File: src/rtl/fmap_pkg.sv
// Shared types and sizing for the feature-map frame packer.
package fmap_pkg;

    localparam int unsigned FMAP_H      = 3;
    localparam int unsigned FMAP_W      = 4;
    localparam int unsigned FRAME_ELEMS = FMAP_H * FMAP_W;
    localparam int unsigned IDX_W       = $clog2(FRAME_ELEMS);
    localparam int unsigned FRAME_CNT_W = 16;

    typedef enum logic [1:0] {
        S_FILL  = 2'd0,
        S_START = 2'd1,
        S_WAIT  = 2'd2
    } fmap_state_e;

endpackage

File: src/rtl/pulse_rise_det.sv
// Registers a level input and flags the cycle in which it goes from low to high.
module pulse_rise_det (
    input  logic clk,
    input  logic rst_n,
    input  logic sig_i,
    output logic rise_o
);

    logic sig_q;
    logic sig_d;

    always_comb begin
        sig_d  = sig_i;
        rise_o = sig_i & ~sig_q;
    end

    always_ff @(posedge clk) begin
        if (!rst_n) begin
            sig_q <= 1'b0;
        end else begin
            sig_q <= sig_d;
        end
    end

endmodule

File: src/rtl/fmap_frame_packer.sv
// Packs a row-major pixel stream into one H x W frame and hands it to the pooling stage.
// Optional pix_last framing check is built when FMAP_PACKER_LAST_CHECK_EN is defined.
module fmap_frame_packer
    import fmap_pkg::*;
#(
    parameter int unsigned H          = FMAP_H,
    parameter int unsigned W          = FMAP_W,
    parameter int unsigned DATA_WIDTH = 4
) (
    input  logic                         clk,
    input  logic                         rst_n,
    input  logic                         pix_valid,
    output logic                         pix_ready,
    input  logic [DATA_WIDTH-1:0]        pix_data,
    output logic [0:DATA_WIDTH*H*W-1]    frame_data,
    output logic                         pool_start,
    input  logic                         pool_done,
`ifdef FMAP_PACKER_LAST_CHECK_EN
    input  logic                         pix_last,
    output logic                         last_err,
`endif
    output logic [FRAME_CNT_W-1:0]       frame_cnt
);

    localparam int unsigned Elems  = H * W;
    localparam int unsigned IdxW   = (Elems > 1) ? $clog2(Elems) : 1;
    localparam int unsigned FrameW = DATA_WIDTH * Elems;
    localparam logic [IdxW-1:0] LastIdx = IdxW'(Elems - 1);

    fmap_state_e             state_q, state_d;
    logic [IdxW-1:0]         idx_q, idx_d;
    logic [0:FrameW-1]       frame_q, frame_d;
    logic [FRAME_CNT_W-1:0]  frame_cnt_q, frame_cnt_d;
    logic                    done_rise;
    logic                    accept;
    logic                    at_last;

    pulse_rise_det u_done_det (
        .clk    (clk),
        .rst_n  (rst_n),
        .sig_i  (pool_done),
        .rise_o (done_rise)
    );

    always_ff @(posedge clk) begin
        if (!rst_n) begin
            state_q     <= S_FILL;
            idx_q       <= '0;
            frame_q     <= '0;
            frame_cnt_q <= '0;
        end else begin
            state_q     <= state_d;
            idx_q       <= idx_d;
            frame_q     <= frame_d;
            frame_cnt_q <= frame_cnt_d;
        end
    end

    always_comb begin
        state_d = state_q;
        unique case (state_q)
            S_FILL:  if (accept && at_last) state_d = S_START;
            S_START: state_d = S_WAIT;
            S_WAIT:  if (done_rise) state_d = S_FILL;
            default: state_d = S_FILL;
        endcase
    end

    // Decoded purely from state so no input reaches ready/start combinationally.
    always_comb begin
        pix_ready  = (state_q == S_FILL);
        pool_start = (state_q == S_START);
    end

    always_comb begin
        accept      = pix_valid & pix_ready;
        at_last     = (idx_q == LastIdx);
        idx_d       = idx_q;
        frame_d     = frame_q;
        frame_cnt_d = frame_cnt_q;
        if (accept) begin
            frame_d[int'(idx_q)*DATA_WIDTH +: DATA_WIDTH] = pix_data;
            idx_d = at_last ? '0 : idx_q + 1'b1;
        end
        if (state_q == S_START) begin
            frame_cnt_d = frame_cnt_q + 1'b1;
        end
    end

    assign frame_data = frame_q;
    assign frame_cnt  = frame_cnt_q;

`ifdef FMAP_PACKER_LAST_CHECK_EN
    logic last_err_q, last_err_d;

    always_comb begin
        last_err_d = last_err_q | (accept & (pix_last != at_last));
    end

    always_ff @(posedge clk) begin
        if (!rst_n) begin
            last_err_q <= 1'b0;
        end else begin
            last_err_q <= last_err_d;
        end
    end

    assign last_err = last_err_q;
`endif

endmodule

File: config.mk
export PLATFORM = ihp-sg13g2
export DESIGN_NAME = fmap_frame_packer
export DESIGN_NICKNAME = d
export VERILOG_FILES = /design/src/rtl/fmap_pkg.sv /design/src/rtl/pulse_rise_det.sv /design/src/rtl/fmap_frame_packer.sv
export SDC_FILE = /design/constraint.sdc
export NUM_CORES = 1
export LEC_CHECK = 0
export BUFFER_PORTS_ARGS = -buffer_cell sg13g2_buf_2
export CAP_MARGIN = 20
export CORE_ASPECT_RATIO = 0.9
export CORE_MARGIN = 22
export CORE_UTILIZATION = 40
export DETAILED_ROUTE_END_ITERATION = 10
export GPL_ROUTABILITY_DRIVEN = 0
export SETUP_SLACK_MARGIN = 0.4
export SYNTH_ARGS = -nofsm -noshare
export SYNTH_HDL_FRONTEND = slang
export SYNTH_SLANG_ARGS = --single-unit
File: constraint.sdc
create_clock -name clk -period 3.1 [get_ports clk]
set_clock_uncertainty 0.1 [all_clocks]
set_input_delay 0.62 -clock clk [delete_from_list [all_inputs] [get_ports clk]]
set_output_delay 0.62 -clock clk [all_outputs]
set_load 0.05 [all_outputs]
-- Word level (Yosys, flattened, before mapping)
Index checks and enable logic that the tools add are counted.
- flip-flop bits (word level): 71
- input bits: 8
- output and inout bits: 66
- logic and storage cells: 27
- $add $sub $neg: 3
- eq/ne operators: 5
- shift operators: 2
- mux-type cells: 5
- bitwise gates (word level): 4
- reductions and logical operators: 3
- operators by type and width (operator ; count):
    variable shift 49 x 34 -> 48 bit (first input constant) ; 1
    indexed part select 49 x 34 -> 48 bit ; 1
    bitwise mux 48 bit ; 1
    negation 33 -> 34 bit ; 1
    NOT 6 -> 33 bit ; 1
    adder 16 x 1 -> 16 bit (second input constant) ; 1
    one-hot mux 2 bit (3 select lines) ; 1
    adder 4 x 1 -> 4 bit (second input constant) ; 1
    equality test 4 bit (second input constant) ; 1
    2-to-1 mux 2 bit ; 2
    2-to-1 mux 4 bit ; 1
    AND 1 bit ; 2
    equality test 2 x 1 -> 1 bit (second input constant) ; 1
    equality test 2 bit (second input constant) ; 1
    logical NOT 2 bit ; 1
    inequality test 2 x 1 -> 1 bit (second input constant) ; 1
    inequality test 2 bit (second input constant) ; 1
    AND reduction 2 bit ; 1
    logical AND 1 bit ; 1
    NOT 1 bit ; 1

-- Depth between registers and ports, before layout
Gate-level depths: netlist of the first run.
- depth after elaboration: 5
- mapped depth: 6
- depth with buffers taken out: 4

-- Hierarchy
Synthesis of the first run repeated with hierarchy kept, for this count alone.
- cell total of the unflattened synthesis: 333
- area, all modules: 6150.8 um^2
- by module, submodules not included (module ; times used ; cells an instance ; area each (um^2)):
    fmap_frame_packer ; 1 ; 329 ; 6072.8
    pulse_rise_det ; 1 ; 4 ; 78.0

-- Least setup slack after synthesis of the first run
OpenSTA, ideal clock, no wires.
- path type: in2reg
- start: input port pix_valid
- end: register frame_q (netlist bit frame_data[33])
- setup time: 0.126 ns
- arrival: 1.160 ns
- data required time: 2.874 ns
- slack: 1.714 ns
- stages on the path: 5
- cell sequence: nand2b_2 > buf_4 > nor4_2 > nand2b_1 > a21oi_1
- longest elaborated chain between the ends: 1
- ends and longest elaborated chain (what ; RTL line ; RTL):
    from (decl) ; fmap_frame_packer.sv:12 ; input logic pix_valid,
    AND 1 bit ; fmap_frame_packer.sv:76 ; accept = pix_valid & pix_ready;
    to (signal assigned) ; fmap_frame_packer.sv:54 ; frame_q <= frame_d;
    to (decl) ; fmap_frame_packer.sv:32 ; logic [0:FrameW-1] frame_q, frame_d;
No other way between the ends.
A chain may end at the register's enable or synchronous reset.

-- Final worst setup path of the first run
- start: register state_q[0]
- end: output port pool_start
- longest elaborated chain between the ends: 1
- ends and longest elaborated chain (what ; RTL line ; RTL):
    from (decl) ; fmap_frame_packer.sv:30 ; fmap_state_e state_q, state_d;
    from (signal assigned) ; fmap_frame_packer.sv:52 ; state_q <= state_d;
    equality test 2 x 1 -> 1 bit ; fmap_frame_packer.sv:72 ; pool_start = (state_q == S_START);
    to (decl) ; fmap_frame_packer.sv:16 ; output logic pool_start,
No other way between the ends.

==> results of run 1 <==
[cell usage in the layout (no fill, tap or decap), types with 2 or more instances in the layout]
| cell | count |
|---|---|
| a21oi_1 | 59 |
| and2_1 | 7 |
| and4_1 | 3 |
| buf_1 | 20 |
| buf_2 | 73 |
| buf_8 | 16 |
| dfrbpq_1 | 71 |
| inv_1 | 14 |
| mux2_1 | 2 |
| nand2_1 | 57 |
| nand2b_1 | 52 |
| nand3_1 | 4 |
| nand3b_1 | 4 |
| nand4_1 | 5 |
| nor2_1 | 14 |
| nor3_2 | 6 |
| nor4_2 | 6 |
| o21ai_1 | 8 |
| or2_1 | 3 |
| or3_1 | 2 |
| tiehi | 71 |
| xnor2_1 | 2 |
| xor2_1 | 6 |
[final cells by class]
cell class / count / share of cell area
clock buffers: 17 / 0.0515
clock inverters: 9 / 0.00643
inverters: 5 / 0.00357
multi-input cells: 246 / 0.308
flip-flops and latches: 71 / 0.457
tie cells: 71 / 0.0677
repair buffers: 93 / 0.106
[through the flow]
stage,setup WS (ps),std cells
after floorplan,1710,414
after global placement,1350,486
after detailed placement,1290,486
after CTS,1310,512
after global routing,1240,512
final,1340,512
[kinds of logic (layout without fill, tap and decap cells)]
group           after synthesis  count (layout)  synth area share
compound gates               67              67            0.0994
flops                        71              71             0.569
buf+inv                      26             124            0.0466
other cells                   1              71           0.00119
simple gates                169             169             0.259
xor+xnor                      8               8            0.0190
mux                           2               2           0.00593
[sequential cells by signal, summed over array words and instances, names as in the netlist]
register,cells
state_q,2
frame_cnt,16
idx_q,4
u_done_det.sig_q,1
frame_data,48
[worst max-delay path, cell delays in order, from the launching register on]
cell      delay [ps]
dfrbpq_1         210
nor2b_2          170
buf_1            160
buf_2            180
[final timing paths]
kind                               from                     endpoint  slack [ps]  cells past startpoint
max             state_q[0]$_SDFFE_PN0P_                   pool_start        1340                      3
min reg2reg  frame_data[1]$_SDFFE_PN0P_   frame_data[1]$_SDFFE_PN0P_         210                      2
min          frame_data[1]$_SDFFE_PN0P_   frame_data[1]$_SDFFE_PN0P_         210                      2
max reg2reg       idx_q[1]$_SDFFE_PN0P_  frame_data[13]$_SDFFE_PN0P_        1580                      5
[layer usage]
metal,up-vias,track usage
Metal5,-,0
Metal4,0,0.00130
Metal3,18,0.0940
Metal2,1241,0.150
Metal1,1461,-
[where the power goes]
group,internal [mW],switching (mW)
combinational,0.0215,0.0577
sequential,1.25,0.00611
clock,0.397,0.257
==> metrics.cfg, run 1 <==
[sta]
fmax_mhz = 567
drv_fanout = 1
worst_pin_slew_ps = 421
rsz0062_at_grt = false
period_share = 0.569
hold_viol = 0
min_period_ps = 1760
setup_viol = 0
hold_ws_ps = 205
drv_slew = 0
relSlewSlack = 0.832
setup_tns_ps = 0

[placement]
dp_hpwl_mm = 9.31
port_buffers = 73
place_area_sq_mm = 0.00717

[cts]
clock_latency_ps = 330
clk_pin_slew_worst_paths_ps = 30
cts_inserted_buffers = 17
clockBufferDepth = 2
tritoncts = built
clockRootBuffer = buf_4
cts_sinks = 71
post_cts_resized = 0
cts_max_level = 4
cts_setup_buffers = 0
hold_buffers = 0

[routing]
drtAntennaViolNets = 0
drtPass1Iterations = 4
metal2_length_mm = 6.65
wl_metal3_mm = 5.33
route.metal4.wl_um = 123
drt_wl_total_mm = 12.1
vias_per_cell = 5.31
first_iter_violations = 95
wire_per_inst_um = 23.6
dr.max_layer_used = Metal4
num_vias = 2720
drc_errors = 0

[worst_setup_path]
crit_arrival_ps = 1040
cp_max_fo = 6
worst_setup_path_start_kind = flop
required_ps = 2380
end_kind = output port
crit_type = flop to output port

[die]
core.rowCount = 30
die_y_um = 161
die-width_um = 174
ios = 74
taps = 0
die_area_sq_mm = 0.0281
start_util = 0.415
core_area_sq_mm = 0.0148

[synthesis]
yosys_warnings = 1
syn_area_sq_mm = 0.00612
yosys_most_used_dff = dfrbpq_1
synth_top_area_share = 0.569
synth.distinct_cells = 30
synthCells = 344
yosys-top-cells-count = dfrbpq_1, a21oi_1, nand2_1
synth_most_common_cell = dfrbpq_1
syn_area_per_cell_sq_um = 17.8
ys_seq_elements = 71
synth_top_area_cell = dfrbpq_1
synth_seq_area_share = 0.569
yosys-top-cells-area = dfrbpq_1, a21oi_1, nand2b_1, nand2_1, nor4_2

[status]
violations = fanout limit
status = finished, violations left

[grt]
gr-total-overflow = 0
antenna_found_initial = 0
grt_usage = 0.0597
grt_pass1_wl_mm = 18.7
grt_max_degree = 17
first_global_vias = 2805

[pwr]
p_total_mw = 1.99
vdd_drop_max_mv = 2.19
p_leak_nw = 475
powerDensity_mw_per_mm2 = 262

[finish]
register_area_sq_mm = 0.00348
postLayoutCoreUtil = 0.516
drive_gt1_frac = 0.205
multi_input_area_sq_mm = 0.00235
design_area_sq_mm = 0.00762
n_antenna_cell = 0
n_fill_cell = 861
synthToLayoutAreaGrowth_pct = 24.5
nets = 513

[worst_hold_path]
hold_class = flop to flop

[job]
maxCapViolCount = 0

Note: power is estimated with default switching activity, not from simulation.
==> inputs of run 2 (changes only) <==
clock period = 1.6 ns   (was 3.1 ns; I/O delays follow)
==> run 2 against run 1 <==
Net effect:
- the flow still finishes with violations (fanout limit)
- clock-buffer cell count is 6 higher
- largest cell class unchanged
- design area is 6.2% higher
- sequential share of layout area is 2.5 points lower
- core utilization is 3.2 points higher
==> metrics.cfg, run 2 (same netlist as run 1, synthesis figures left out) <==
[status]
status = finished, violations left
violations = fanout limit

[grt]
first_global_vias = 2879  ; +2.6%
grt_pass1_wl_mm = 18.8  ; +0.58%
antenna_found_initial = 0  ; unchanged
grt_max_degree = 17  ; unchanged
grt_usage = 0.0596  ; -0.000140
gr-total-overflow = 0  ; unchanged

[worst_setup_path]
cpPeakStageDelay_ps = 190  ; -20 ps
crit_cells = 3  ; unchanged
critPathSlowestCell = dfrbpq_2
crit_buf_inv = 2  ; unchanged
rr_worst_depth = 6  ; +1
end_kind = output port
cp_max_fo = 4  ; -2
required_ps = 1180  ; -1200 ps
crit_arrival_ps = 820  ; -220 ps
crit_type = flop to output port
cp_top_family = flip-flops
worst_setup_path_start_kind = flop
crit_chain = nor2b_2 -> buf_8 -> buf_16

[sta]
hold_viol = 0  ; unchanged
worst_pin_slew_ps = 255  ; -165 ps
fmax_mhz = 803
relSlewSlack = 0.898  ; +0.0659
drv_slew = 0  ; unchanged
setup_viol = 0  ; unchanged
min_period_ps = 1240
setup_tns_ps = 0  ; unchanged
rsz0062_at_grt = true
drv_fanout = 1  ; unchanged
hold_ws_ps = 46.1  ; -159 ps
period_share = 0.778

[pwr]
p_leak_nw = 455  ; -4.2%
vdd_drop_max_mv = 3.47  ; +59%
powerDensity_mw_per_mm2 = 486  ; +86%

[routing]
dr.max_layer_used = Metal4
wire_per_inst_um = 22.3  ; -5.5%
drtAntennaViolNets = 0  ; unchanged
drt_wl_total_mm = 12.2  ; +0.44%
metal2_length_mm = 6.75  ; +1.5%
vias_per_cell = 5.16  ; -2.9%
drc_errors = 0  ; unchanged
wl_metal3_mm = 5.29  ; -0.71%
route.metal4.wl_um = 112  ; -8.9%
drtPass1Iterations = 4  ; unchanged
first_iter_violations = 90  ; -5.3%
num_vias = 2806  ; +3.2%

[finish]
design_area_sq_mm = 0.00809  ; +6.2%
drive_gt1_frac = 0.244  ; +0.0394
nets = 539  ; +5.1%
postLayoutCoreUtil = 0.548  ; +0.0321
n_antenna_cell = 0  ; unchanged
layout.cells.most_common_list = buf_2, tiehi, dfrbpq_1
synthToLayoutAreaGrowth_pct = 32.2
largest_reg_flops = 48  ; unchanged
final_common_cell = buf_2

[die]
die-width_um = 174  ; unchanged
die_area_sq_mm = 0.0281  ; unchanged
core_area_sq_mm = 0.0148  ; unchanged
core.rowCount = 30  ; unchanged
taps = 0  ; unchanged
die_y_um = 161  ; unchanged
start_util = 0.415  ; unchanged
ios = 74  ; unchanged

[cts]
clk_pin_slew_worst_paths_ps = 30  ; about the same
tritoncts = built
hold_buffers = 0  ; unchanged
clockRootBuffer = buf_4
clock_latency_ps = 330  ; about the same
cts_inserted_buffers = 17  ; unchanged
clockBufferDepth = 2  ; unchanged
cts_sinks = 71  ; unchanged
cts_max_level = 4  ; unchanged

[placement]
place_area_sq_mm = 0.00724  ; +0.86%
dp_hpwl_mm = 8.99  ; -3.4%
port_buffers = 73  ; unchanged

[worst_hold_path]
hold_class = input port to flop
worstHoldPathCells = 2  ; unchanged

[job]
maxCapViolCount = 0  ; unchanged

-- run 2: final cells by class --
cell class / instances / area (sq um)
timing repair buffer: 119 / 1210
inverter: 5 / 27.2
clock inverter: 9 / 49.0
clock buffer: 23 / 435
fill: 835 / 6660
sequential: 71 / 3490
tie: 71 / 515
multi-input combinational: 246 / 2360
-- run 2: metal layers --
layer	up-vias	global-route usage
Metal2	1256	0.149
Metal4	0	0
Metal5	-	0
Metal1	1517	-
Metal3	33	0.0954
-- run 2: worst paths after layout --
| path | slack (ps) | to | from |
|---|---|---|---|
| max | 360 | pool_start | state_q[0]$_SDFFE_PN0P_ |
| min | 50 | u_done_det.sig_q$_SDFF_PN0_ | pool_done |
| max reg2reg | 430 | frame_cnt[15]$_SDFFE_PN0P_ | state_q[0]$_SDFFE_PN0P_ |
| min reg2reg | 200 | frame_data[22]$_SDFFE_PN0P_ | frame_data[22]$_SDFFE_PN0P_ |
-- run 2: worst register-to-register path: cells and delay by family (launching register included) --
kind / cells / stage delay, ps
AND/OR/NAND/NOR: 3 / 340
flip-flops: 1 / 190
multiplexers: 1 / 170
buffers and inverters: 2 / 250
-- run 2: timing repair --
action	in CTS	in global routing
hold endpoints to repair	0	0
setup endpoints to repair	27	53
resized for setup	13	18
setup buffers	9	10
pin swaps	4	13
-- run 2: through the flow --
| step | power [mW] | setup slack [ps] | cells |
|---|---|---|---|
| 2_1_floorplan | 2.58 | 421 | 414 |
| 3_3_place_gp | 2.62 | 254 | 493 |
| 3_5_place_dp | 2.62 | 241 | 493 |
| 4_1_cts | 3.96 | 328 | 534 |
| 5_1_grt | 4.06 | 305 | 544 |
| 6_report | 3.93 | 355 | 544 |
-- run 2: power breakdown --
part           internal, mW  switching, mW
Sequential             2.43        0.00876
Clock                 0.811          0.510
Combinational        0.0543          0.119
Total                  3.29          0.638
==> inputs of run 3 (changes only) <==
ABC_AREA = 1   (was default)
clock period = 1.2 ns   (was 1.6 ns; I/O delays follow)
==> run 3 against run 2 <==
Net effect:
- the flow finishes with violations (fanout limit, setup timing)
- clock-buffer cell count did not move
- sequential share of layout area fell by 6.8 points
- core utilization increased by 18 points
- non-clock buffer count up 92
- power is 37% higher
- die area is 6.0% lower
- highest routed layer unchanged
- design area increased by 22%
==> metrics.cfg, run 3 <==
[status]
status = finished, violations left
violations = fanout limit, setup timing

[routing]
wire_per_inst_um = 21.9  ; -2.1%
drt_wl_total_mm = 14.0  ; +15%
drtAntennaViolNets = 0  ; unchanged
route.metal4.wl_um = 509  ; +350%
first_iter_violations = 145  ; +61%
vias_per_cell = 4.89  ; -5.1%
metal2_length_mm = 8.37  ; +24%
drtPass1Iterations = 4  ; unchanged
drc_errors = 0  ; unchanged
wl_metal3_mm = 5.08  ; -4.0%
num_vias = 3123  ; +11%

[die]
core.rowCount = 29  ; -3.3%
start_util = 0.411  ; -0.00363
ios = 74  ; unchanged
die-width_um = 169  ; -3.1%
die_y_um = 156  ; -3.0%
die_area_sq_mm = 0.0264  ; -6.0%
core_area_sq_mm = 0.0137  ; -7.3%
taps = 0  ; unchanged

[finish]
final_common_cell = buf_1
postLayoutCoreUtil = 0.724  ; +0.175
layout.cells.non_filler = 638  ; +17%
largest_reg_flops = 48  ; unchanged
synthToLayoutAreaGrowth_pct = 76.1
design_area_sq_mm = 0.00990  ; +22%
drive_gt1_frac = 0.412  ; +0.168
nets = 633  ; +17%
n_antenna_cell = 0  ; unchanged
layout.cells.most_common_list = buf_1, buf_8, tiehi

[worst_setup_path]
cp_max_fo = 3  ; -1
worst_setup_path_start_kind = flop
required_ps = 1330  ; +150 ps
end_kind = flop
crit_type = flop to flop
crit_arrival_ps = 1520  ; +700 ps

[sta]
min_period_ps = 1390
hold_ws_ps = 26.6  ; -19.5 ps
drv_fanout = 1  ; unchanged
setup_viol = 60  ; +60
setup_tns_ps = -3950  ; -3950 ps
period_share = 1.16
worst_pin_slew_ps = 217  ; -38.7 ps
rsz0062_at_grt = true
relSlewSlack = 0.914  ; +0.0154
fmax_mhz = 717
timing.final.ws_setup_ps = -195  ; -550 ps
hold_viol = 0  ; unchanged
drv_slew = 0  ; unchanged

[synthesis]
ys_seq_elements = 71  ; unchanged
syn_area_per_cell_sq_um = 16.4  ; -7.5%
yosys-top-cells-count = dfrbpq_1, inv_1, a21oi_1
synth_top_area_share = 0.619  ; +0.0499
yosys_warnings = 1  ; unchanged
syn_area_sq_mm = 0.00562  ; -8.1%
yosys-top-cells-area = dfrbpq_1, a21oi_1, o21ai_1, inv_1, nor2_1
synth_most_common_cell = dfrbpq_1
synth.distinct_cells = 18  ; -40%
synthCells = 342  ; -0.58%
yosys_most_used_dff = dfrbpq_1
synth_top_area_cell = dfrbpq_1
synth_seq_area_share = 0.619  ; +0.0499

[pwr]
vdd_drop_max_mv = 10.9  ; +210%
p_leak_nw = 342  ; -25%
p_total_mw = 5.39  ; +37%
powerDensity_mw_per_mm2 = 544  ; +12%

[grt]
grt_pass1_wl_mm = 20.5  ; +9.2%
antenna_found_initial = 0  ; unchanged
grt_usage = 0.0709  ; +0.0113
first_global_vias = 3034  ; +5.4%
gr-total-overflow = 0  ; unchanged
grt_max_degree = 17  ; unchanged

[placement]
dpl.cell_count = 516  ; +4.7%
dp_hpwl_mm = 8.76  ; -2.5%
port_buffers = 73  ; unchanged
pre_cts_slack_ps = -182  ; -423 ps
place_area_sq_mm = 0.00716  ; -1.1%

[cts]
cts_sinks = 71  ; unchanged
clockRootBuffer = buf_4
clock_latency_ps = 340  ; about the same
clk_pin_slew_worst_paths_ps = 40  ; about the same
cts_inserted_buffers = 17  ; unchanged
clockBufferDepth = 2  ; unchanged
cts_max_level = 4  ; unchanged
tritoncts = built

[worst_hold_path]
hold_class = input port to flop

[job]
maxCapViolCount = 0  ; unchanged

## run 3: changes by cell type in the layout (fill, tap and decap cells not counted), sizes merged, moves of 4 or more
cell	previous run	this run
a21oi	59	52
and2	8	0
nor3	7	21
nor2	14	27
inv	14	77
buf	142	233
xor2	6	0
nor4	6	0
nand2b	53	1
nand3b	4	0
o21ai	8	50
nand2	57	22
## run 3: path summary, 6_finish.rpt
kind	start	to	slack, ps	depth (start not counted)
worst max register to register	state_q[1]$_SDFFE_PN0P_	frame_cnt[15]$_SDFFE_PN0P_	-190	12
worst min register to register	frame_data[27]$_SDFFE_PN0P_	frame_data[27]$_SDFFE_PN0P_	200	2
worst min-delay path	pix_valid	idx_q[0]$_SDFFE_PN0P_	30	3
worst max-delay path	state_q[1]$_SDFFE_PN0P_	frame_cnt[15]$_SDFFE_PN0P_	-190	12
## run 3: logic make-up (layout without fill, tap and decap cells)
group / after synthesis / count (layout) / share of synthesized area
and+or+nand+nor: 83 / 83 / 0.127
buffers and inverters: 85 / 311 / 0.0887
DFF: 71 / 71 / 0.619
AOI/OAI and AO/OA: 102 / 102 / 0.165
other: 1 / 71 / 0.00129
## run 3: where the power goes
group | switching [mW] | total [mW] | internal [mW]
logic | 0.196 | 0.315 | 0.119
clock network | 0.708 | 1.79 | 1.08
registers | 0.0183 | 3.28 | 3.26
total | 0.922 | 5.39 | 4.46
## run 3: cell type report
cell class                 count  area, sq um
tie                           71          515
inverter                      68          396
fill                         605         3780
timing repair buffer         211         3020
clock buffer                  23          435
sequential                    71         3600
multi-input combinational    185         1880
clock inverter                 9         49.0
## run 3: timing repair
action	in CTS	in global routing
hold endpoints to repair	1	0
hold buffers	1	0
resized for setup	243	34
pin swaps	19	21
setup buffers	54	35
setup endpoints to repair	133	135
cloned	0	0
## run 3: metal layers
layer   GRT usage  vias to the layer above  part of all wire
Metal3     0.0930                       85              0.36
Metal4   0.000873                        0             0.036
Metal5          0                        -                 0
Metal1          -                     1665                 -
Metal2      0.205                     1373              0.60
## run 3: critical path, stage by stage (launching register included)
cell and delay, ps:
dfrbpq_2 190, inv_4 30, nand2_2 50, nor2_2 60, nand4_1 150, nor3_2 110, nand4_1 110, buf_2 110
nor3_2 90, buf_2 100, nand4_1 100, nand2_1 70, nor2b_2 30
